File: config.mk
export PLATFORM = asap7
export DESIGN_NAME = io_rx_port
export DESIGN_NICKNAME = d
export VERILOG_FILES = /design/src/rtl/io_rx_port_pkg.sv /design/src/rtl/sync_fifo_byte.sv /design/src/rtl/io_rx_port.sv
export SDC_FILE = /design/constraint.sdc
export NUM_CORES = 1
export LEC_CHECK = 0
export BUFFER_PORTS_ARGS = -buffer_cell BUFx3_ASAP7_75t_R
export CAP_MARGIN = 5
export CORE_AREA = 2.5 2.5 12.3 22.1
export CORNER = BC
export DETAILED_ROUTE_END_ITERATION = 8
export DIE_AREA = 0 0 14.8 24.6
export PLACE_DENSITY = 0.77
export SYNTH_ARGS = -nofsm -noshare
export SYNTH_HDL_FRONTEND = slang
export SYNTH_SLANG_ARGS = --single-unit
File: constraint.sdc
# times in ps, capacitances in fF
create_clock -name clock -period 381 [get_ports clock]
set_input_delay 114.3 -clock clock [delete_from_list [all_inputs] [get_ports clock]]
set_output_delay 114.3 -clock clock [all_outputs]
set_load 1 [all_outputs]
File: src/rtl/io_rx_port_pkg.sv
// rtl/io_rx_port_pkg.sv - shared widths, I/O addresses and status layout for io_rx_port
package io_rx_port_pkg;

  localparam int CPU_WIDTH = 32;

  localparam logic [15:0] IO_UART_DATA   = 16'h0000;
  localparam logic [15:0] IO_UART_STATUS = 16'h0002;

  localparam int ST_NONEMPTY = 8;
  localparam int ST_FULL     = 9;
  localparam int ST_OVERFLOW = 10;
  localparam int ST_TXBUSY   = 11;

  function automatic logic [CPU_WIDTH-1:0] status_word(
    input logic [7:0] count,
    input logic       nonempty,
    input logic       full,
    input logic       ovf,
    input logic       busy
  );
    logic [CPU_WIDTH-1:0] w;
    w              = '0;
    w[7:0]         = count;
    w[ST_NONEMPTY] = nonempty;
    w[ST_FULL]     = full;
    w[ST_OVERFLOW] = ovf;
    w[ST_TXBUSY]   = busy;
    return w;
  endfunction

endpackage

File: src/rtl/sync_fifo_byte.sv
// rtl/sync_fifo_byte.sv - synchronous byte FIFO with push, pop, full, empty and count
module sync_fifo_byte #(
  parameter int DEPTH = 16
) (
  input  logic                   clock,
  input  logic                   active_low_reset,
  input  logic                   push,
  input  logic [7:0]             push_data,
  input  logic                   pop,
  output logic [7:0]             head,
  output logic                   full,
  output logic                   empty,
  output logic [$clog2(DEPTH):0] count
);

  localparam int AW = $clog2(DEPTH);

  logic [7:0]    mem [DEPTH];
  logic [AW-1:0] wr_ptr;
  logic [AW-1:0] rd_ptr;
  logic          do_push;
  logic          do_pop;

  assign full    = (count == (AW+1)'(DEPTH));
  assign empty   = (count == '0);
  assign head    = mem[rd_ptr];
  assign do_pop  = pop & ~empty;
  // A pop on the same edge frees the slot a full-FIFO push needs.
  assign do_push = push & (~full | do_pop);

  always_ff @(posedge clock) begin
    if (do_push) mem[wr_ptr] <= push_data;
  end

  always_ff @(posedge clock or negedge active_low_reset) begin
    if (!active_low_reset) begin
      wr_ptr <= '0;
      rd_ptr <= '0;
      count  <= '0;
    end else begin
      if (do_push) wr_ptr <= wr_ptr + AW'(1);
      if (do_pop)  rd_ptr <= rd_ptr + AW'(1);
      if (do_push && !do_pop)      count <= count + (AW+1)'(1);
      else if (do_pop && !do_push) count <= count - (AW+1)'(1);
    end
  end

endmodule

File: src/rtl/io_rx_port.sv
// rtl/io_rx_port.sv - buart receive FIFO answering CPU I/O reads with data or status
module io_rx_port
  import io_rx_port_pkg::*;
#(
  parameter int          WIDTH       = CPU_WIDTH,
  parameter int          DEPTH       = 16,
  parameter logic [15:0] DATA_ADDR   = IO_UART_DATA,
  parameter logic [15:0] STATUS_ADDR = IO_UART_STATUS
) (
  input  logic             clock,
  input  logic             active_low_reset,
  input  logic             rx_valid,
  input  logic [7:0]       rx_data,
  output logic             rx_rd,
  input  logic             tx_busy,
  input  logic             io_read_enable,
  input  logic [15:0]      memory_address,
  output logic [WIDTH-1:0] io_data_in,
  output logic             overflow
);

  localparam int AW = $clog2(DEPTH);

  logic [AW:0] count;
  logic [7:0]  head;
  logic        full;
  logic        empty;
  logic        capture;
  logic        rd_data;
  logic        rd_status;
  logic        pop;
  logic        push;
  logic        drop;

  // rx_rd gates capture so the still-asserted rx_valid is not taken twice.
  always_comb begin
    capture   = rx_valid & ~rx_rd;
    rd_data   = io_read_enable && (memory_address == DATA_ADDR);
    rd_status = io_read_enable && (memory_address == STATUS_ADDR);
    pop       = rd_data & ~empty;
    push      = capture & (~full | pop);
    drop      = capture & full & ~pop;
  end

  sync_fifo_byte #(.DEPTH(DEPTH)) u_fifo (
    .clock            (clock),
    .active_low_reset (active_low_reset),
    .push             (push),
    .push_data        (rx_data),
    .pop              (pop),
    .head             (head),
    .full             (full),
    .empty            (empty),
    .count            (count)
  );

  always_ff @(posedge clock or negedge active_low_reset) begin
    if (!active_low_reset) begin
      rx_rd      <= 1'b0;
      io_data_in <= '0;
      overflow   <= 1'b0;
    end else begin
      rx_rd <= capture;
      if (drop)           overflow <= 1'b1;
      else if (rd_status) overflow <= 1'b0;
      if (io_read_enable) begin
        if (rd_data)
          io_data_in <= empty ? '0 : WIDTH'(head);
        else if (rd_status)
          io_data_in <= WIDTH'(status_word(8'(count), ~empty, full, overflow, tx_busy));
        else
          io_data_in <= '0;
      end
    end
  end

endmodule
==> results.yml, run 1 <==
die:
  ios: 63
  die_height_um: 24.6
  fp.dieW_um: 14.8
  fp.coreArea_um2: 186
  rows: 71
  fp.dieArea_um2: 364
  start_util: 0.595
logic_synthesis:
  asyncSetResetFlopFracSynth: 0.174
  netlist.top_cell.by_area: "DFFHQNx1"
  seq_area_frac_synth: 0.429
  synth.yosys.warnings: 1
  yosysMostFrequentCell: "DFFHQNx1"
  syn_area_per_cell_um2: 0.127
  synth.cell_area_um2: 111
  yosys_register_bits: 155
  leading_cell_types_by_count_after_synthesis: "DFFHQNx1 (128), NAND2x1 (119), AO21x1 (95)"
  synth.top_cells.by_area: "DFFHQNx1 (34%), NAND2x1 (9.4%), DFFASRHQNx1 (9.2%)"
  synth_cell_type_count: 33
  fraction_of_post_synthesis_cell_area_in_the_top_cell_type_by_area: 0.337
  syn-instance-count: 871
  synth_flop_cell: "DFFHQNx1"
place:
  numPortBuffers: 42
  dpl_worst_slack_ps: 29.9
  dp_hpwl_mm: 1.63
  gp_congestion: 0.572
timing:
  finalCritPeriodShare: 0.768
  fin_crit_ps: 293
  finalSetupViolations: 0
  final-hold-violation-count: 0
  max_freq_mhz: 3420
  drv_slew: 0
  relSlewSlack: 0.591
  finalSetupTns_ps: 0
  clock-skew-final_ps: 3.93
  setup_ws_ps: 88.3
  grt_setup_unrepaired: "false"
  worst_pin_slew_ps: 131
power:
  power_frac_seq: 0.460
  netSwitchingFraction: 0.288
  intPower_mw: 2.08
  cellPowerDensity_mw_per_mm2: 23900
  power.share.clock: 0.239
  vdd.ir_drop.worst_mv: 6.54
  total_leakage_power_nw: 73.9
  total_switching_power_mw: 0.844
  power.combinational.fraction: 0.301
run_status:
  status: "complete, no violations"
drt:
  drcViolationCount: 0
  drtAntennaViolNets: 0
  detailroute.wirelength.m4_um: 176
  drt_iter0_markers: 238
  drt-pass1-iter-count: 4
  wl_m2_um: 790
  avgViaCountPerCell: 6.88
  routed_wirelength_mm: 2.25
  routed-via-count: 7317
  wire_length_per_cell_um: 2.12
  m3RoutedLength_mm: 1.24
global_routing:
  grt_util_all_layers: 0.0738
  globalRouteOverflowTotal: 0
  wire_length_of_the_first_global_routing_pass_mm: 3.47
  maximum_number_of_pins_on_one_net_before_global_route_repair: 81
  grt_pass1_vias: 6791
cts:
  insertion_delay_ps: 63
  root_buffer: "BUFx4"
  clock_sinks: 155
  holdBufCountCts: 0
  num_cts_buffers: 17
  cts_setup_buffers: 0
  clk_pin_slew_ps: 12
  htree_num_levels: 4
  clock_tree_from_tritoncts: "done"
  ctsResizeCount: 0
  cts_max_path_buffers: 2
final_layout:
  num_antenna_cells: 0
  final_layout_size_suffix_gt1_frac: 0.256
  layout-area-overhead-vs-synth_pct: 10.5
  nNetsFinal: 940
  layout.filler_cells: 965
worst_setup_path:
  timing.reg2reg.worst_path_depth: 7
  worst_setup_path_class: "in -> reg"
  cp_data_required_time_ps: 426
  rrSetupSlack_ps: 97
  critPathMaxFanout: 7
  worst_setup_path_endpoint: "u_fifo.count[4]"
  cp-end-kind: "flip-flop"
  rr_endpoint: "io_data_in[3]"
  cp-startpoint: "memory_address[0]"
  worstPathArrival_ps: 338
  reg2reg_from: "u_fifo.rd_ptr[1]"
  start_kind: "input port"
run:
  drv_cap: 0
min_path:
  holdCritPathClass: "reg -> reg"
[layout make-up]
type                    count  area [um2]  share of cell area
multi-input cells         531        52.2               0.426
flip-flops and latches    155        47.6               0.388
clock buffers              26        6.02              0.0492
repair buffers             64        6.01              0.0491
well taps                 142        4.14              0.0338
inverters                  94        4.11              0.0336
tie cells                  47        2.06              0.0168
clock inverters             5       0.394             0.00322
[placed cells by master, fill, tap and decap left out, types with 3 or more instances in the layout]
cell,instances
NAND2x1,119
OR4x1,15
OA21x2,49
BUFx10,16
DFFASRHQNx1,27
AND4x1,8
TIEHIx1,27
AND5x2,3
OA211x2,63
AND3x1,22
XNOR2x2,10
OR3x1,23
OA33x2,4
BUFx3,62
TIELOx1,20
OR2x2,3
INVx1,96
AO21x1,95
DFFHQNx1,128
AO221x1,4
BUFx24,6
OR5x1,6
OAI21x1,13
BUFx4f,4
AND2x2,7
NOR2x1,79
[metrics by stage]
step / util / area (um2) / instances / power [mW] / hold slack, ps
2_1_floorplan: - / 113 / 916 / 2.15 / 34.1
3_3_place_gp: 0.623 / 116 / 1033 / 2.22 / 34.9
3_5_place_dp: 0.623 / 116 / 1033 / 2.24 / 35.1
4_1_cts: 0.657 / 122 / 1064 / 2.93 / 35.3
5_1_grt: 0.657 / 122 / 1064 / 3.00 / 35.9
6_report: 0.657 / 122 / 1064 / 2.93 / 35.1
[sequential cells by signal, summed over array words and instances (netlist names)]
name / count
io_data_in: 12
u_fifo.wr_ptr: 4
u_fifo.mem: 128
rx_rd: 1
u_fifo.count: 5
overflow: 1
u_fifo.rd_ptr: 4
[critical path, cell delays in order]
cell and delay (ps):
BUFx3 10, OR4x1 28, OR4x1 45, OA22x2 29
OR2x2 18, FAx1 28, AND3x1 22, INVx1 6
OA21x2 17, XNOR2x2 20
[kinds of logic after synthesis]
logic type / after synthesis / synth area share
simple gates: 287 / 0.238
flops: 155 / 0.429
compound gates: 232 / 0.215
xor+xnor: 11 / 0.0159
buf+inv: 183 / 0.0991
fa+ha+maj: 1 / 0.00184
other cells: 2 / 0.000790
[power by group through the flow]
stage	clock network [mW]	registers [mW]	logic [mW]
after CTS	0.703	1.35	0.880
after global placement	0	1.36	0.857
final	0.699	1.35	0.881
after detailed placement	0	1.37	0.873
after global routing	0.719	1.36	0.920
after floorplan	0	1.32	0.822
[worst min-delay path by stage]
stage	from	end	slack, ps	cells past startpoint
4_1_cts	u_fifo.mem[13][6]	u_fifo.mem[13][6]	35	1
5_1_grt	u_fifo.mem[13][5]	u_fifo.mem[13][5]	36	1
2_1_floorplan	u_fifo.mem[13][7]	u_fifo.mem[13][7]	34	1
3_5_place_dp	u_fifo.mem[13][6]	u_fifo.mem[13][6]	35	1
6_report	u_fifo.mem[13][6]	u_fifo.mem[13][6]	35	1
3_3_place_gp	u_fifo.mem[13][6]	u_fifo.mem[13][6]	35	1
[layer usage]
layer | global-route usage | part of all wire | up-vias
M1 | - | - | 2905
M2 | 0.147 | 0.35 | 3988
M3 | 0.168 | 0.55 | 376
M4 | 0.0205 | 0.078 | 48
M5 | 0.0175 | 0.020 | 0
M6 | 0 | 0 | 0
M7 | 0 | 0 | -
Power figures use the tool's default switching activity.
==> inputs of run 2 (changes only) <==
Settings changed: ABC_AREA from default to 1, CORE_AREA 2.5 2.5 12.3 22.1 to 2.5 2.5 13.2 23.9, DIE_AREA 0 0 14.8 24.6 to 0 0 15.7 26.4, PLACE_DENSITY 0.77 to 0.74.
Clock period 381 ps to 260 ps, I/O delays scaled along.
==> run 2 against run 1 <==
  * Via count up 7.6%
  * Die area up 14%
  * Setup slack worse by 74 ps
  * Critical path type is now reg -> reg
  * Largest cell class unchanged
==> results.yml, run 2 <==
power:
  power_frac_seq: 0.411
  netSwitchingFraction: 0.330
  power.combinational.fraction: 0.354
  vdd.ir_drop.worst_mv: 11.3
  power.share.clock: 0.235
  intPower_mw: 2.97
  total_switching_power_mw: 1.46
  design_power_total_mw: 4.43
  cellPowerDensity_mw_per_mm2: 32400
  total_leakage_power_nw: 81.7
timing:
  drv_slew: 0
  final-hold-violation-count: 0
  max_freq_mhz: 4070
  relSlewSlack: 0.707
  fin_crit_ps: 246
  worst_pin_slew_ps: 93.8
  setup_ws_ps: 14.1
  clock-skew-final_ps: 4.78
  grt_setup_unrepaired: "false"
  finalCritPeriodShare: 0.946
  finalSetupViolations: 0
cts:
  root_buffer: "BUFx4"
  ctsResizeCount: 0
  cts_setup_buffers: 0
  htree_num_levels: 4
  holdBufCountCts: 0
  cts_max_path_buffers: 2
  insertion_delay_ps: 64
  clock_sinks: 155
  clock_tree_from_tritoncts: "done"
  num_cts_buffers: 17
  clk_pin_slew_ps: 12
drt:
  routed_wirelength_mm: 2.45
  wl_m2_um: 873
  drt-pass1-iter-count: 4
  drcViolationCount: 0
  m3RoutedLength_mm: 1.35
  avgViaCountPerCell: 6.55
  drtAntennaViolNets: 0
  wire_length_per_cell_um: 2.04
  drt_iter0_markers: 125
  routed-via-count: 7876
  detailroute.wirelength.m4_um: 193
place:
  dp_hpwl_mm: 1.83
  placed_cell_area_um2: 130
  gp_congestion: 0.571
  numPortBuffers: 42
  dpl_worst_slack_ps: -22.3
final_layout:
  nNetsFinal: 1064
  layout-area-overhead-vs-synth_pct: 11.7
  largest_reg_flops: 128
  largest-register: "u_fifo.mem"
  post-route-cell-area_um2: 137
  final_layout_size_suffix_gt1_frac: 0.235
  commonest_non_fill_non_tap_cell_in_the_layout: "NOR2x1"
  layout_top_registers: "u_fifo.mem: 128 flops, io_data_in: 12 flops, u_fifo.count: 5 flops"
  mostFrequentLayoutCells: "NOR2x1 (177), DFFHQNx1 (128), AO21x1 (125), INVx1 (98), BUFx3 (78)"
  num_antenna_cells: 0
logic_synthesis:
  synth_flop_cell: "DFFHQNx1"
  synth.top_cells.by_area: "DFFHQNx1 (30%), NOR2x1 (13%), AO21x1 (8.9%)"
  netlist.top_cell.by_area: "DFFHQNx1"
  yosysMostFrequentCell: "NOR2x1"
  synth_cell_type_count: 37
  synth.cell_area_um2: 122
  synth.yosys.warnings: 1
  seq_area_frac_synth: 0.389
  syn-instance-count: 971
  syn_area_per_cell_um2: 0.126
  fraction_of_post_synthesis_cell_area_in_the_top_cell_type_by_area: 0.305
  leading_cell_types_by_count_after_synthesis: "NOR2x1 (184), DFFHQNx1 (128), AO21x1 (125)"
  asyncSetResetFlopFracSynth: 0.174
  yosys_register_bits: 155
worst_setup_path:
  critical_path_cell_by_cell: "AND2x2, AND3x1, INVx1, NAND2x2, NAND2x2, FAx1, INVx1, AO21x1, NAND2x1, XOR2x2"
  cp-end-kind: "flip-flop"
  cell_class_contributing_the_biggest_share_of_worst_path_delay: "simple AND/OR/NAND/NOR gates"
  timing.critical_path.slowest_stage_cell: "DFFASRHQNx1"
  crit_buf_inv: 2
  worstPathArrival_ps: 294
  start_kind: "flip-flop"
  critPathMaxStageDelay_ps: 46
  cp_data_required_time_ps: 308
  worst_setup_path_class: "reg -> reg"
  critPathMaxFanout: 4
die:
  rows: 78
  die_height_um: 26.4
  fp.dieW_um: 15.7
  fp.dieArea_um2: 414
  fp.coreArea_um2: 224
  start_util: 0.546
  ios: 63
global_routing:
  wire_length_of_the_first_global_routing_pass_mm: 3.87
  globalRouteOverflowTotal: 0
  grt_pass1_vias: 7386
  grt_util_all_layers: 0.0725
  maximum_number_of_pins_on_one_net_before_global_route_repair: 39
run_status:
  status: "complete, no violations"
min_path:
  holdCritPathClass: "in -> async"
run:
  drv_cap: 0
run 2: metrics by stage:
step / setup TNS [ps] / util / std cells / hold slack [ps]
floorplan: -58.2 / - / 1016 / 36.2
global placement: -1305 / 0.581 / 1171 / 37.6
detailed placement: -1433 / 0.581 / 1171 / 38.8
CTS: 0 / 0.610 / 1203 / 16.9
global route: 0 / 0.610 / 1203 / 16.2
finish: 0 / 0.610 / 1203 / 18.0
run 2: power groups by stage:
stage | clock (mW) | combinational (mW) | sequential [mW]
global placement | 0 | 1.55 | 1.85
finish | 1.04 | 1.57 | 1.82
global route | 1.07 | 1.64 | 1.84
CTS | 1.05 | 1.57 | 1.82
floorplan | 0 | 1.42 | 1.83
detailed placement | 0 | 1.56 | 1.85
run 2: final cells by class:
type                            count  area, um2
Clock buffer                       27       6.08
Clock inverter                      5      0.394
Fill cell                        1226       87.3
Inverter                           99       4.34
Multi-Input combinational cell    625       63.3
Sequential cell                   155       47.6
Tap cell                          156       4.55
Tie cell                           47       2.06
Timing Repair Buffer               89       8.43
run 2: path summary, 6_finish.rpt:
check / start / endpoint / slack (ps) / cells after the start
min: active_low_reset / io_data_in[1] / 18 / 1
min reg2reg: overflow / overflow / 39 / 1
min in group clock: tx_busy / io_data_in[11] / 26 / 2
max: u_fifo.count[1] / u_fifo.count[2] / 14 / 10
max reg2reg: u_fifo.count[1] / u_fifo.count[2] / 14 / 10
max in group asynchronous: active_low_reset / u_fifo.wr_ptr[3] / 217 / 1
run 2: kinds of logic (layout without fill, tap and decap cells):
family,Yosys count,after routing,synth area share
buf+inv,189,220,0.0987
xor+xnor,10,10,0.0131
flops,155,155,0.389
other cells,2,47,0.000715
fa+ha+maj,1,1,0.00167
compound gates,296,296,0.249
simple gates,318,318,0.248
run 2: routing by layer:
layer	vias up	global-route usage	part of all wire
M1	3171	-	-
M2	4322	0.148	0.36
M3	344	0.162	0.55
M4	39	0.0210	0.079
M5	0	0.0170	0.016
M6	0	0	0
M7	-	0	0
